--- src/rtl/fifo_stream_reader.sv ---
// fifo_stream_reader
//   Read-side master for a FIFO with registered d_out (one-cycle read latency). Prefetches up to
//   two words into a small output buffer and presents them as a valid/ready stream, so the stream
//   sustains one word per clock under back-pressure.
// Ports
//   clk, reset        rising-edge clock, synchronous active-high reset
//   fifo_empty        FIFO empty flag
//   fifo_r_en         FIFO read strobe (FIFO pops on this edge)
//   fifo_d_out        FIFO read data, valid the cycle after an accepted fifo_r_en
//   flush             synchronous discard of buffered and in-flight words
//   m_valid/m_ready   stream handshake; m_data is the buffer head
//   words_read        count of words delivered on the stream, wraps modulo 2^COUNT_W
module fifo_stream_reader #(
  parameter int unsigned DATA_W  = 16,
  parameter int unsigned COUNT_W = 16
) (
  input  logic               clk,
  input  logic               reset,
  input  logic               fifo_empty,
  output logic               fifo_r_en,
  input  logic [DATA_W-1:0]  fifo_d_out,
  input  logic               flush,
  output logic               m_valid,
  input  logic               m_ready,
  output logic [DATA_W-1:0]  m_data,
  output logic [COUNT_W-1:0] words_read
);

  logic [DATA_W-1:0]  buf0_q, buf0_d;
  logic [DATA_W-1:0]  buf1_q, buf1_d;
  logic [1:0]         count_q, count_d;
  logic               inflight_q, inflight_d;
  logic [COUNT_W-1:0] words_read_q, words_read_d;

  logic       pop;
  logic [2:0] fill;  // buffered words plus the one in flight
  logic [2:0] occ;   // occupancy after this cycle's pop

  always_comb begin
    m_valid = !reset && (count_q != 2'd0);
    m_data  = m_valid ? buf0_q : '0;
    pop     = m_valid && m_ready;
    fill    = {1'b0, count_q} + {2'b00, inflight_q};
    // pop implies count_q >= 1, so this never underflows
    occ     = fill - {2'b00, pop};
    fifo_r_en = !reset && !flush && !fifo_empty && (occ < 3'd2);
  end

  always_comb begin
    buf0_d       = buf0_q;
    buf1_d       = buf1_q;
    count_d      = count_q;
    inflight_d   = fifo_r_en;
    words_read_d = words_read_q + COUNT_W'(pop);
    if (flush) begin
      // Word arriving this cycle (if any) is dropped; fifo_r_en is low so nothing follows it.
      count_d = 2'd0;
    end else begin
      case (count_q)
        2'd0: begin
          if (inflight_q) begin
            buf0_d  = fifo_d_out;
            count_d = 2'd1;
          end
        end
        2'd1: begin
          if (inflight_q && !pop) begin
            buf1_d  = fifo_d_out;
            count_d = 2'd2;
          end else if (inflight_q && pop) begin
            buf0_d  = fifo_d_out;
          end else if (pop) begin
            count_d = 2'd0;
          end
        end
        2'd2: begin
          if (pop) begin
            buf0_d  = buf1_q;
            count_d = 2'd1;
          end
        end
        default: count_d = 2'd0;
      endcase
    end
  end

  always_ff @(posedge clk) begin
    if (reset) begin
      buf0_q       <= '0;
      buf1_q       <= '0;
      count_q      <= 2'd0;
      inflight_q   <= 1'b0;
      words_read_q <= '0;
    end else begin
      buf0_q       <= buf0_d;
      buf1_q       <= buf1_d;
      count_q      <= count_d;
      inflight_q   <= inflight_d;
      words_read_q <= words_read_d;
    end
  end

  assign words_read = words_read_q;

  // Issue rule guarantees there is always a free slot for an in-flight word.
  a_no_overfill: assert property (@(posedge clk) disable iff (reset) fill <= 3'd2);

endmodule
--- config.mk ---
export PLATFORM = ihp-sg13g2
export DESIGN_NAME = fifo_stream_reader
export DESIGN_NICKNAME = d
export VERILOG_FILES = /design/src/rtl/fifo_stream_reader.sv
export SDC_FILE = /design/constraint.sdc
export NUM_CORES = 1
export LEC_CHECK = 0
export BUFFER_PORTS_ARGS = -buffer_cell sg13g2_buf_2
export CAP_MARGIN = 20
export CORE_UTILIZATION = 45
export CTS_CLUSTER_SIZE = 8
export DETAILED_ROUTE_END_ITERATION = 8
export GPL_ROUTABILITY_DRIVEN = 1
export PLACE_DENSITY = 0.67
export SYNTH_ARGS = -nofsm -noshare
export SYNTH_HDL_FRONTEND = slang
export SYNTH_SLANG_ARGS = --single-unit
--- constraint.sdc ---
create_clock -name clk -period 2.9 [get_ports clk]
set_input_delay 0.58 -clock clk [delete_from_list [all_inputs] [get_ports clk]]
set_output_delay 0.58 -clock clk [all_outputs]
set_load 0.005 [all_outputs]
--- ihp-sg13g2_excerpts/config.mk ---
# Some lines of ihp-sg13g2/config.mk
# A value set with ?= is a default, which the design's own settings replace.
export DONT_USE_CELLS += \
sg13g2_lgcp_1 \
sg13g2_sighold \
sg13g2_slgcp_1 \
sg13g2_dfrbp_2
export CORE_MARGIN ?= 17.5
export PLACE_DENSITY ?= 0.65
export MIN_ROUTING_LAYER    ?= Metal2
export MAX_ROUTING_LAYER    ?= Metal5
--- ihp-sg13g2_excerpts/tech.lef ---
# Some lines of ihp-sg13g2/lef/sg13g2_tech.lef
LAYER Metal2
  TYPE ROUTING ;
  DIRECTION VERTICAL ;
  PITCH 0.48 ;
  WIDTH 0.20 ;
END Metal2
LAYER Metal3
  TYPE ROUTING ;
  DIRECTION HORIZONTAL ;
  PITCH 0.42 ;
  WIDTH 0.20 ;
END Metal3
LAYER Metal4
  TYPE ROUTING ;
  DIRECTION VERTICAL ;
  PITCH 0.48 ;
  WIDTH 0.20 ;
END Metal4
LAYER Metal5
  TYPE ROUTING ;
  DIRECTION HORIZONTAL ;
  PITCH 0.42 ;
  WIDTH 0.20 ;
END Metal5
# Some lines of ihp-sg13g2/lef/sg13g2_stdcell.lef
SITE CoreSite
  CLASS CORE ;
  SIZE 0.48 BY 3.78 ;
END CoreSite
--- ihp-sg13g2_excerpts/setRC.tcl ---
# Some lines of ihp-sg13g2/setRC.tcl
# Resistance in kohm and capacitance in pF, per um of wire. Final timing uses extracted values instead.
set_layer_rc -layer Metal2 -resistance 2.53519E-03 -capacitance 1.69121E-04
set_layer_rc -layer Metal3 -resistance 1.54329E-03 -capacitance 1.82832E-04
set_layer_rc -layer Metal4 -resistance 6.31424E-04 -capacitance 1.66454E-04
set_layer_rc -layer Metal5 -resistance 6.84051E-04 -capacitance 8.57431E-05
set_wire_rc -signal -resistance 2.07259E-03 -capacitance 1.73072E-04
set_wire_rc -clock -resistance 2.48603E-03 -capacitance 1.44812E-04
--- ihp-sg13g2_excerpts/cells.lib ---
/* An excerpt, not the whole library; the values are those that the flow read. Cells: for some kinds
   of gate, the type with the most instances after synthesis (run 1). Some cells of the worst setup
   path after layout (run 1) are included. Delay tables are given for some arcs of that path, cut to
   the rows and columns near its slews and loads. Further tables are examples, with their first few
   index points only. Everything else is left out. */
/* ihp-sg13g2/lib/sg13g2_stdcell_typ_1p20V_25C.lib */
library (sg13g2_stdcell_typ_1p20V_25C) {
  delay_model : table_lookup;
  capacitive_load_unit (1,pf);
  leakage_power_unit : "1pW";
  time_unit : "1ns";
  voltage_unit : "1V";
  nom_temperature : 25;
  nom_voltage : 1.2;
  operating_conditions (sg13g2_stdcell_typ_1p20V_25C) {
    process : 1;
    temperature : 25;
    voltage : 1.2;
  }
  lu_table_template (TIMING_DELAY_7x7ds1) {
    variable_1 : input_net_transition;
    variable_2 : total_output_net_capacitance;
  }
  power_lut_template (passive_POWER_7x1ds1) {
    variable_1 : input_transition_time;
  }
  cell (sg13g2_a21oi_1) {
    area : 9.072;
    cell_leakage_power : 114.477;
    pin (Y) {
      direction : "output";
      function : "!((A1*A2)+B1)";
    }
    pin (A1) {
      direction : "input";
      capacitance : 0.00301392;
    }
    pin (A2) {
      direction : "input";
      capacitance : 0.00304949;
    }
    pin (B1) {
      direction : "input";
      capacitance : 0.00287829;
    }
  }
  cell (sg13g2_buf_1) {
    area : 7.2576;
    pin (X) {
      direction : "output";
      function : "A";
      timing () {
        related_pin : "A";
        timing_sense : positive_unate;
        timing_type : combinational;
        cell_fall (TIMING_DELAY_7x7ds1) {
          index_1 ("0.0186, 0.0966, 0.174");
          index_2 ("0.0234, 0.039, 0.0648");
          values ( \
            "0.107891, 0.142774, 0.200168", \
            "0.142136, 0.177085, 0.234525", \
            "0.163464, 0.198522, 0.256115" \
          );
        }
      }
    }
    pin (A) {
      direction : "input";
      capacitance : 0.00226339;
    }
  }
  cell (sg13g2_buf_2) {
    area : 9.072;
    pin (X) {
      direction : "output";
      function : "A";
      timing () {
        related_pin : "A";
        timing_sense : positive_unate;
        timing_type : combinational;
        cell_rise (TIMING_DELAY_7x7ds1) {
          index_1 ("0.0966, 0.174");
          index_2 ("0.001, 0.0468");
          values ( \
            "0.0935084, 0.164723", \
            "0.117733, 0.190429" \
          );
        }
        cell_fall (TIMING_DELAY_7x7ds1) {
          index_1 ("0.0186, 0.0966");
          index_2 ("0.001, 0.0468");
          values ( \
            "0.0610477, 0.122568", \
            "0.0973287, 0.160149" \
          );
        }
      }
    }
    pin (A) {
      direction : "input";
      capacitance : 0.00261926;
    }
  }
  cell (sg13g2_dfrbpq_1) {
    area : 48.9888;
    cell_leakage_power : 510.516;
    pin (Q) {
      direction : "output";
      function : "IQ";
    }
    pin (CLK) {
      direction : "input";
      capacitance : 0.00276968;
      internal_power () {
        rise_power (passive_POWER_7x1ds1) {
          index_1 ("0.0186, 0.0966, 0.174");
          values ( \
            "0.0110468, 0.0106605, 0.0106869" \
          );
        }
      }
    }
    pin (D) {
      direction : "input";
      capacitance : 0.00141962;
    }
    pin (RESET_B) {
      direction : "input";
      capacitance : 0.00508666;
    }
    ff (IQ,IQN) {
      clear : "RESET_B'";
      clocked_on : "CLK";
      next_state : "D";
    }
  }
  cell (sg13g2_nand2_1) {
    area : 7.2576;
    cell_leakage_power : 81.2456;
    pin (Y) {
      direction : "output";
      function : "!(A*B)";
    }
    pin (A) {
      direction : "input";
      capacitance : 0.00288593;
    }
    pin (B) {
      direction : "input";
      capacitance : 0.00297812;
    }
  }
  cell (sg13g2_nor2_1) {
    area : 7.2576;
    cell_leakage_power : 82.9235;
    pin (Y) {
      direction : "output";
      function : "!(A+B)";
    }
    pin (A) {
      direction : "input";
      capacitance : 0.00304068;
    }
    pin (B) {
      direction : "input";
      capacitance : 0.00291906;
    }
  }
  cell (sg13g2_nor3_1) {
    area : 9.072;
    pin (Y) {
      direction : "output";
      function : "!(A+B+C)";
      timing () {
        related_pin : "B";
        timing_sense : negative_unate;
        timing_type : combinational;
        cell_rise (TIMING_DELAY_7x7ds1) {
          index_1 ("0.0186, 0.0966, 0.174");
          index_2 ("0.001, 0.0234");
          values ( \
            "0.0713288, 0.270165", \
            "0.0964829, 0.298894", \
            "0.112423, 0.325133" \
          );
        }
      }
    }
    pin (A) {
      direction : "input";
      capacitance : 0.00301098;
    }
    pin (B) {
      direction : "input";
      capacitance : 0.00302226;
    }
    pin (C) {
      direction : "input";
      capacitance : 0.00289876;
    }
  }
}
After elaboration in Yosys (flattened, before gate mapping)
Cells that the tools add are included. Widths: inputs -> output; s select.

Add/sub/neg operators: 3. Magnitude comparators: 1. Equality and inequality tests: 8. Muxes and demuxes: 12. Bitwise logic cells: 1. Reduce and logical (&&, ||, !) cells: 18.

Operators by type and width (count): $mux 16 (5); $pmux 16 s3 (1); $add 16x1->16 (1); $mux 2 (5); $ne 2x2->1 const B (4); $logic_and 1x1->1 (7); $ne 3x3->1 const B (2); $pmux 2 s3 (1); $reduce_and 6->1 (1); $logic_not 1->1 (4); $reduce_and 4->1 (1); $add 2x1->3 (1); $lt 3x2->1 const B (1); $reduce_and 3->1 (1); $reduce_bool 3->1 (1); $sub 3x1->3 (1); $eq 2x1->1 const B (1); $eq 2x2->1 const B (1); $logic_not 2->1 (1); $reduce_bool 2->1 (1); $reduce_or 2->1 (1); $not 1->1 (1).

Register bits: 51. Logic and storage cells: 48.

Longest topological paths before layout
Gate-level depths: netlist (run 1).

Word-level depth: 7. Gate-level depth with buffers: 8.

Worst setup path before layout (run 1)
OpenSTA, ideal clock, no wires.

Path kind: in2out. From: input reset. To: output m_valid. Arrival: 1.016 ns. Slack: 1.304 ns. Stages on the path: 4. Path through: buf_8 -> buf_1 -> buf_1 -> nor2_1.

Cells in the longest elaborated chain, start to end: 2.

Ends and longest elaborated chain: start, declared (RTL line 18) `input logic reset,`; $logic_not 1->1 (RTL line 40) `m_valid = !reset && (count_q != 2'd0);`; $logic_and 1x1->1 (RTL line 40); end, declared (RTL line 23) `output logic m_valid,`.

No other way between the ends.

Worst setup path in the final report (run 1)
From: input reset. To: output m_data[6].

Cells in the longest elaborated chain, start to end: 3.

Ends and longest elaborated chain: $logic_not 1->1 (RTL line 40); $logic_and 1x1->1 (RTL line 40); $mux 16 (RTL line 41) `m_data = m_valid ? buf0_q : '0;`; end, declared (RTL line 25) `output logic [DATA_W-1:0] m_data,`.

No other way between the ends.

Cells and area after synthesis (run 1), for the excerpt's cell types
Instances and area: dfrbpq_1 (count 51, area of all instances 2498.4 µm²); nor2_1 (count 29, area of all instances 210.5 µm²); a21oi_1 (count 27, area of all instances 244.9 µm²); nand2_1 (count 27, area of all instances 196.0 µm²); nor3_1 (count 19, area of all instances 172.4 µm²); buf_1 (count 13, area of all instances 94.3 µm²); buf_2 (count 1, area of all instances 9.1 µm²); types not in the excerpt (23) (count 136, area of all instances 1685.6 µm²); all cells (count 303, area of all instances 5111.2 µm²).

Cell delays on the worst setup path of the routed design (run 1)
Extracted parasitics: loads include the wires, and delays are computed at the effective capacitance, not at the whole load.

Path kind: in2out. Arrival at the input port: 0.5800 ns.

Arcs: buf_2 (arc A to X, edge in and out fall to fall, input wire delay 0.0000 ns, input slew 0.0001 ns, output load 0.0263 pF, cell delay 0.0861 ns); buf_2 (arc A to X, edge in and out fall to fall, input wire delay 0.0002 ns, input slew 0.0515 ns, output load 0.0304 pF, cell delay 0.1159 ns); buf_1 (arc A to X, edge in and out fall to fall, input wire delay 0.0005 ns, input slew 0.0589 ns, output load 0.0332 pF, cell delay 0.1469 ns); buf_1 (arc A to X, edge in and out fall to fall, input wire delay 0.0005 ns, input slew 0.1085 ns, output load 0.0335 pF, cell delay 0.1675 ns); nor3_1 (arc B to Y, edge in and out fall to rise, input wire delay 0.0010 ns, input slew 0.1098 ns, output load 0.0043 pF, cell delay 0.1295 ns); buf_2 (arc A to X, edge in and out rise to rise, input wire delay 0.0000 ns, input slew 0.1016 ns, output load 0.0073 pF, cell delay 0.1049 ns).

Arrival: 1.3332 ns. Required time: 2.3200 ns. Slack: 0.9868 ns.

==> metrics.txt, run 1 <==
Initial Util=47.2%; main area contributors after synthesis=sg13g2_dfrbpq_1, sg13g2_mux2_1, sg13g2_a21oi_1, sg13g2_a221oi_1, sg13g2_nor2_1; worst-case clock buffer depth=2; data arrival time of the critical path=1330 ps; number of global-route vias before repair=2451; first-pass GRT wire length=14300 um; Maximum Capacitance Violations=0; Hold EP=buf1_q[9]; most instantiated library cell after synthesis=sg13g2_dfrbpq_1; time the final worst path needs with I/O delays and setup=1910 ps; vertical extent of the die=142 um; Initial DRC Count=104; Critical Path Source Type=input pin; most used flip-flop cell after synthesis=sg13g2_dfrbpq_1; via density per instance=5.40; worst hold path type=reg -> reg; setup repair after global routing missed its margin=no; final design utilization=55.3%; floorplan row count=27; Hold-fix buffers, CTS=0; routed length on Metal4=96 um; worst hold slack=302 ps; Max Fclk=523 MHz; number of instances in the synthesized netlist=303; area of the core=~0.011 mm2; clock insertion delay at the later pin of the skew report=240 ps; final-layout setup total negative slack=0 ps; CTS clock-pin slew for the worst setup and hold paths=50 ps; final antenna-violating net count=0; Yosys warning total=1; count of input and output buffers=54; Metal2 wire length=4810 um; Overall Global Routing Usage=under 10%; ratio of cells with drive above 1 in the final layout=18.6%; netlist area before placement=0.00511 mm2; PwrDens=~220 mW/mm2; critical path capture point type=output pin; Rel. slew slack=83.3%; chip width=142 um; placed wire-length estimate=7100 um; total number of vias=2291; leftover overflow at the end of global routing=0; net count of the finished layout=442; biggest fanout along the worst timing path=8; Well Taps=0; drt first pass iters=4; number of clock sinks seen by CTS=51; capture instance of the worst register-to-register path=buf0_q[2]; CTS resizes=0; reported leakage power=0.318 uW; Final Routed Wirelength=8960 um; worst slack, placed=977 ps; top cell types by occurrence after synthesis=sg13g2_dfrbpq_1, sg13g2_nor2_1, sg13g2_a21oi_1, sg13g2_nand2_1, sg13g2_inv_1; Area growth syn-to-layout=17.2%; data required time at the worst endpoint=2320 ps; clock tree from TritonCTS=done; pin count of the biggest net entering global routing=9; area enclosed by the die boundary=0.0200 mm2; sequential fraction of the synthesis area=48.9%; Inserted Clock Buffers=9; number of cells on the worst hold path=2; minimum setup slack in the final design=987 ps; number of placed cells counting well taps=410; Final period util=66.0%; antenna violations before repair=0; slew at the pin closest to its max-slew limit=418 ps; gpl congestion=0.501; count of unique library cells instantiated by Yosys=30; FF+latch count, synth=51; share of Yosys cell area claimed by the top area cell type=48.9%; Hold Fails Final Rpt=0; DRC violations left=0; startpoint of the lowest-slack register-to-register path=count_q[1]; class of the most critical setup path=in -> out; Mapped Avg Cell Area=16.9 um2; slack of the worst reg-to-reg path=1330 ps; cell at the root of the clock tree=sg13g2_buf_4; count of final setup violators=0; number of top-level pins=55; hold wc startpoint=buf1_q[9]; fin. max-slew vios=0; Final Non-Filler Cells=424; path depth of the worst reg2reg path=7; number of max-fanout violations in the final report=0; detail-routed net length per standard cell=roughly 21 um; outcome=finished, final reports clean; post-CTS repair timing setup buffer count=0; maximum ir drop on the vdd rail=1.87 mV; cell taking the most area after synthesis=sg13g2_dfrbpq_1; routed length on Metal3=4060 um; post-route clock skew=3.85 ps; htree depth=3; antenna diode instance count=0
## metal layers
layer | part of all wire [%] | track usage, % | vias up
Metal4 | 1.1 | 0 | 0
Metal2 | 54 | 15.4 | 1003
Metal3 | 45 | 10.5 | 22
Metal1 | - | - | 1266
Metal5 | 0 | 0 | -
## cell families (layout without fill, tap and decap cells)
logic type | Yosys count | after routing | share of synthesized area [%]
xor+xnor | 8 | 8 | 2.27
mux | 19 | 19 | 6.74
simple gates | 124 | 124 | 22.1
other cells | 1 | 51 | 0.142
buf+inv | 49 | 120 | 9.12
compound gates | 51 | 51 | 10.8
flops | 51 | 51 | 48.9
## final cells by class
type | instances | area [um2]
fillers | 633 | 4840
clock buffers | 9 | 131
repair buffers | 82 | 695
tie cells | 51 | 370
clock inverters | 5 | 27.2
inverters | 24 | 131
flip-flops and latches | 51 | 2500
multi-input cells | 202 | 2140
## worst max-delay path by stage
stage | from | end | slack, ps | cells past startpoint
after CTS | reset | m_data[8] | 980 | 6
after floorplan | reset | m_valid | 1300 | 4
after detailed placement | reset | m_data[8] | 980 | 6
final | reset | m_data[6] | 990 | 6
after global routing | reset | m_data[7] | 890 | 6
after global placement | reset | m_data[12] | 1020 | 6
## worst max-delay path, cell delays in order
cell           delay, ps
sg13g2_buf_2          90
sg13g2_buf_2         120
sg13g2_buf_1         150
sg13g2_buf_1         170
sg13g2_nor3_1        130
sg13g2_buf_2         100
## report_power, final
part	internal, uW	switching, uW
clock	120	158
combinational	24.1	42.5
sequential	959	2.03
## layout by cell type (no fill, tap or decap), drive strengths merged
master   n
buf     91
dfrbpq  51
tiehi   51
nand2   37
nor2    29
inv     29
a21oi   27
nor3    19
mux2    19
a221oi  16
nand4    9
o21ai    8
nor2b    6
nor4     5
and2     4
xnor2    4
xor2     4
nand2b   3
or3      3
nand3    3
and4     3
or2      2
and3     1
## per-stage QoR
| stage | cell area (um2) | total power (uW) |
|---|---|---|
| 3_5_place_dp | 5830 | 1040 |
| 2_1_floorplan | 5470 | 1020 |
| 5_1_grt | 5990 | 1350 |
| 6_report | 5990 | 1310 |
| 3_3_place_gp | 5830 | 1040 |
| 4_1_cts | 5990 | 1320 |
## flip-flops by register name, summed over array words and instances, names as in the netlist
register    flops
buf0_q         16
buf1_q         16
words_read     16
count_q         2
inflight_q      1
No activity file was read; power rests on OpenSTA's default activity.
==> inputs of run 2 (changes only) <==
--- a/config.mk
+++ b/config.mk
@@ -11,7 +11,7 @@
 export CTS_CLUSTER_SIZE = 8
 export DETAILED_ROUTE_END_ITERATION = 8
 export GPL_ROUTABILITY_DRIVEN = 1
-export PLACE_DENSITY = 0.67
+export PLACE_DENSITY = 0.7
 export SYNTH_ARGS = -nofsm -noshare
 export SYNTH_HDL_FRONTEND = slang
 export SYNTH_SLANG_ARGS = --single-unit
==> constraint.sdc (replaced) <==
create_clock -name clk -period 1.56 [get_ports clk]
set_input_delay 0.312 -clock clk [delete_from_list [all_inputs] [get_ports clk]]
set_output_delay 0.312 -clock clk [all_outputs]
set_load 0.005 [all_outputs]
==> run 2 against run 1 <==
Net effect: sequential power rose by 86%; first-iteration DRC count rose by 60%; global-route usage rose by 0.17 points; routed wire length rose by 0.79%; largest power group unchanged.
==> metrics.txt, run 2 (synthesis results as in run 1) <==
net count of the finished layout=447 (+1.1%); final-layout setup total negative slack=0 ps (unchanged); floorplan row count=27 (unchanged); Max Fclk=~740 MHz; number of max-fanout violations in the final report=0 (unchanged); detail-routed net length per standard cell=21.0 um (-0.38%); post-route clock skew=7.30 ps (+3.45 ps); switching part of the total power=15.6% (+0.11 points); Initial DRC Count=166 (+60%); pin count of the biggest net entering global routing=9 (unchanged); leftover overflow at the end of global routing=0 (unchanged); via density per instance=5.35 (-0.91%); number of global-route vias before repair=2422 (-1.2%); power consumption=2430 uW (+86%); number of clock sinks seen by CTS=51 (unchanged); final antenna-violating net count=0 (unchanged); count of final setup violators=0 (unchanged); Initial Util=47.2% (unchanged); slew at the pin closest to its max-slew limit=392 ps (-26.2 ps); clock insertion delay at the later pin of the skew report=240 ps (about the same); Hold-fix buffers, CTS=0 (unchanged); critical path's slowest cell=sg13g2_nand4_1; worst hold path type=in -> reg; first-pass GRT wire length=14500 um (+1.3%); data required time at the worst endpoint=1690 ps (-630 ps); ratio of cells with drive above 1 in the final layout=19.1% (+0.48 points); PwrDens=403 mW/mm2 (+85%); Final Routed Wirelength=9030 um (+0.79%); biggest fanout along the worst timing path=8 (unchanged); data arrival time of the critical path=1480 ps (+150 ps); net switching power figure=380 uW (+87%); number of placed cells counting well taps=415 (+1.2%); time the final worst path needs with I/O delays and setup=1350 ps; Maximum Capacitance Violations=0 (unchanged); Area growth syn-to-layout=18.1%; Final Non-Filler Cells=429 (+1.2%); antenna violations before repair=0 (unchanged); Final period util=86.5%; Inserted Clock Buffers=9 (unchanged); post-CTS repair timing setup buffer count=0 (unchanged); maximum ir drop on the vdd rail=4.11 mV (+120%); Rel. slew slack=84.4% (+1.0 points); area enclosed by the die boundary=0.0200 mm2 (unchanged); vertical extent of the die=142 um (unchanged); placed wire-length estimate=7190 um (+1.2%); setup repair after global routing missed its margin=no; total number of vias=2297 (+0.26%); gpl congestion=0.509 (+1.5%); Hold Fails Final Rpt=0 (unchanged); Well Taps=0 (unchanged); worst-path cell chain=buf_1, or2_1, nand4_1, nor4_2, mux2_1; area of the core=0.0108 mm2 (unchanged); logic gate share of total power=5.1% (about the same); maximum single-stage delay on the critical path=280 ps (+110 ps); Overall Global Routing Usage=6.49% (+0.17 points); worst slack, placed=167 ps (-810 ps); outcome=finished, final reports clean; count of input and output buffers=54 (unchanged); reported leakage power=0.318 uW (-0.12%); minimum setup slack in the final design=211 ps (-776 ps); htree depth=3 (unchanged); final design utilization=55.7% (+0.40 points); chip width=142 um (unchanged); relative contribution of sequential cells to total power=73.5% (about the same); worst-case clock buffer depth=2 (unchanged); critical path capture point type=flop; fin. max-slew vios=0 (unchanged); DRC violations left=0 (unchanged); clock tree from TritonCTS=done; clock share of power=21.4% (about the same); commonest cells after routing, fill and taps aside=sg13g2_buf_2, sg13g2_dfrbpq_1, sg13g2_tiehi, sg13g2_buf_1, sg13g2_inv_1; antenna diode instance count=0 (unchanged); CTS clock-pin slew for the worst setup and hold paths=50 ps (about the same); commonest non-fill, non-tap cell in the layout=sg13g2_buf_2; cell at the root of the clock tree=sg13g2_buf_4; P_int=2050 uW (+86%); class of the most critical setup path=reg -> reg; drt first pass iters=4 (unchanged); Critical Path Source Type=flop; number of top-level pins=55 (unchanged)
==> run 2: metal layers <==
| layer | global-route usage [%] | vias to the layer above | wire (um) |
|---|---|---|---|
| Metal5 | 0 | - | 0 |
| Metal4 | 0.163 | 0 | 119 |
| Metal3 | 10.2 | 19 | 4000 |
| Metal2 | 16.4 | 998 | 4910 |
| Metal1 | - | 1280 | - |
==> run 2: metrics by stage <==
step / cell area, um2 / hold slack (ps)
2_1_floorplan: 5470 / 277
3_3_place_gp: 5870 / 286
3_5_place_dp: 5870 / 290
4_1_cts: 6030 / 187
5_1_grt: 6030 / 175
6_report: 6030 / 198
==> run 2: worst paths after layout <==
check	depth (start not counted)	endpoint	slack [ps]	startpoint
setup / recovery	5	words_read[15]	210	count_q[0]
hold / removal	2	inflight_q	200	fifo_empty
setup reg to reg	5	words_read[15]	210	count_q[0]
hold reg to reg	2	buf1_q[5]	300	buf1_q[5]
==> run 2: power by group through the flow <==
stage          registers (uW)  logic (uW)  clock network [uW]
2_1_floorplan            1810        85.1                   0
3_3_place_gp             1810         120                   0
3_5_place_dp             1810         122                   0
4_1_cts                  1790         122                 534
5_1_grt                  1780         141                 584
6_report                 1790         124                 520
==> run 2: repair_timing <==
action                                  in CTS  in global routing
endpoints found under the setup margin       0                  1
endpoints found under the hold margin        0                  0
resized for setup                            0                  1
==> run 2: layout make-up <==
type,count,area (um2)
flip-flops and latches,51,2500
clock inverters,5,27.2
repair buffers,87,735
fillers,625,4790
clock buffers,9,131
inverters,24,131
tie cells,51,370
multi-input cells,202,2140
==> run 2: critical path, delay by kind of cell, from the launching register on <==
kind / cells / cell delay [ps]
buf+inv: 1 / 160
mux: 1 / 180
flops: 1 / 220
simple gates: 3 / 670
==> inputs of run 3 (changes only) <==
--- a/config.mk
+++ b/config.mk
@@ -7,6 +7,7 @@
 export LEC_CHECK = 0
 export BUFFER_PORTS_ARGS = -buffer_cell sg13g2_buf_2
 export CAP_MARGIN = 20
+export CORE_MARGIN = 20
 export CORE_UTILIZATION = 45
 export CTS_CLUSTER_SIZE = 8
 export DETAILED_ROUTE_END_ITERATION = 8
==> run 3 against run 2 <==
Net effect: largest power group unchanged; sequential share of layout area is 0.099 points lower; setup slack got worse by 38 ps; global-route usage shrank 0.62 points; via count is 0.96% lower; final cell count increased by 0.47%.
==> metrics.txt, run 3 (synthesis results as in run 1) <==
outcome=finished, final reports clean; net switching power figure=374 uW (-1.5%); class of the most critical setup path=reg -> out; number of placed cells counting well taps=417 (+0.48%); P_int=2050 uW (about the same); worst-path cell chain=nor2_1, buf_1, nor3_1, buf_2; Initial DRC Count=106 (-36%); number of cells on the worst hold path=2 (unchanged); placed wire-length estimate=7350 um (+2.2%); antenna diode instance count=0 (unchanged); number of inserted filler cells in the final layout=620 (-0.80%); first-pass GRT wire length=14400 um (-0.65%); via density per instance=5.28 (-1.4%); count of final setup violators=0 (unchanged); critical path capture point type=output pin; critical path's slowest cell=sg13g2_nor2_1; fin. max-slew vios=0 (unchanged); time the final worst path needs with I/O delays and setup=1390 ps (+38.1 ps); Hold Fails Final Rpt=0 (unchanged); number of clock sinks seen by CTS=51 (unchanged); commonest non-fill, non-tap cell in the layout=sg13g2_buf_2; final-layout setup total negative slack=0 ps (unchanged); Final Routed Wirelength=9100 um (+0.78%); CTS clock-pin slew for the worst setup and hold paths=50 ps (about the same); Overall Global Routing Usage=5.87% (-0.62 points); Area growth syn-to-layout=18.4%; Rel. slew slack=85.5% (+1.1 points); Max Fclk=721 MHz (-2.7%); detail-routed net length per standard cell=21.1 um (+0.31%); count of input and output buffers=54 (unchanged); number of top-level pins=55 (unchanged); path depth of the worst reg2reg path=6 (+1); net count of the finished layout=449 (+0.45%); number of global-route vias before repair=2377 (-1.9%); clock tree from TritonCTS=done; worst-case clock buffer depth=2 (unchanged); vertical extent of the die=147 um (+3.5%); Inserted Clock Buffers=9 (unchanged); relative contribution of sequential cells to total power=73.7% (+0.2 points); switching part of the total power=15.4% (-0.20 points); floorplan row count=27 (unchanged); biggest fanout along the worst timing path=8 (unchanged); area enclosed by the die boundary=0.0215 mm2 (+7.2%); DRC violations left=0 (unchanged); cell at the root of the clock tree=sg13g2_buf_4; final antenna-violating net count=0 (unchanged); total number of vias=2275 (-0.96%); Well Taps=0 (unchanged); ratio of cells with drive above 1 in the final layout=18.6% (-0.55 points); worst hold path type=in -> reg; logic gate share of total power=5.1% (about the same); slew at the pin closest to its max-slew limit=363 ps (-28.6 ps); htree depth=3 (unchanged); Maximum Capacitance Violations=0 (unchanged); pin count of the biggest net entering global routing=9 (unchanged); data arrival time of the critical path=1080 ps (-400 ps); maximum ir drop on the vdd rail=2.84 mV (-31%); reported leakage power=0.318 uW (about the same); data required time at the worst endpoint=1250 ps (-440 ps); clock insertion delay at the later pin of the skew report=240 ps (about the same); Initial Util=47.2% (unchanged); drt first pass iters=4 (unchanged); Hold-fix buffers, CTS=0 (unchanged); CTS resizes=0 (unchanged); clock share of power=21.3% (about the same); Critical Path Source Type=flop; commonest cells after routing, fill and taps aside=sg13g2_buf_2, sg13g2_dfrbpq_1, sg13g2_tiehi, sg13g2_buf_1; chip width=147 um (+3.5%); Final Non-Filler Cells=431 (+0.47%); antenna violations before repair=0 (unchanged); worst slack, placed=174 ps (+6.98 ps); setup repair after global routing missed its margin=no; number of max-fanout violations in the final report=0 (unchanged); post-route clock skew=4.45 ps (-2.85 ps); post-CTS repair timing setup buffer count=0 (unchanged); minimum setup slack in the final design=173 ps (-38.1 ps); gpl congestion=0.514 (+1.0%); area of the core=0.0108 mm2 (unchanged); maximum single-stage delay on the critical path=240 ps (-40 ps); leftover overflow at the end of global routing=0 (unchanged); PwrDens=401 mW/mm2 (-0.45%); Final period util=88.9% (+2.4 points)
-- run 3: worst paths after layout --
kind / start / endpoint / slack (ps)
hold / removal: fifo_empty / inflight_q / 200
setup / recovery: count_q[0] / m_data[9] / 170
hold reg to reg: buf1_q[15] / buf1_q[15] / 300
setup reg to reg: count_q[1] / buf0_q[8] / 240
-- run 3: per-stage QoR --
| stage | utilization (%) | instance area (um2) | power (uW) | hold slack (ps) |
|---|---|---|---|---|
| final | 55.9 | 6050 | 2430 | 203 |
| after global routing | 55.9 | 6050 | 2510 | 183 |
| after CTS | 55.9 | 6050 | 2440 | 190 |
| after detailed placement | 54.4 | 5890 | 1930 | 292 |
| after global placement | 54.4 | 5890 | 1930 | 286 |
| after floorplan | - | 5470 | 1900 | 277 |
-- run 3: critical path, delay by kind of cell (launching register included) --
kind          cells  cell delay, ps
simple gates      2             300
buf+inv           2             300
flops             1             230
-- run 3: cell type report --
class,instances,area [um2],area share (%)
clock buffers,9,131,2.16
clock inverters,5,27.2,0.450
inverters,24,131,2.16
multi-input cells,202,2140,35.4
flip-flops and latches,51,2500,41.3
tie cells,51,370,6.12
repair buffers,89,753,12.4
-- run 3: power groups by stage --
| stage | Sequential, uW | Clock [uW] | Combinational [uW] |
|---|---|---|---|
| 6_report | 1790 | 515 | 123 |
| 5_1_grt | 1780 | 584 | 139 |
| 4_1_cts | 1790 | 536 | 123 |
| 3_5_place_dp | 1810 | 0 | 122 |
| 3_3_place_gp | 1810 | 0 | 120 |
| 2_1_floorplan | 1810 | 0 | 85.1 |
-- run 3: metal layers --
layer   up-vias  GRT usage (%)  routed length (um)
Metal2      976           14.6                4890
Metal5        -              0                   0
Metal3       17           9.50                4060
Metal4        0              0                 144
Metal1     1282              -                   -
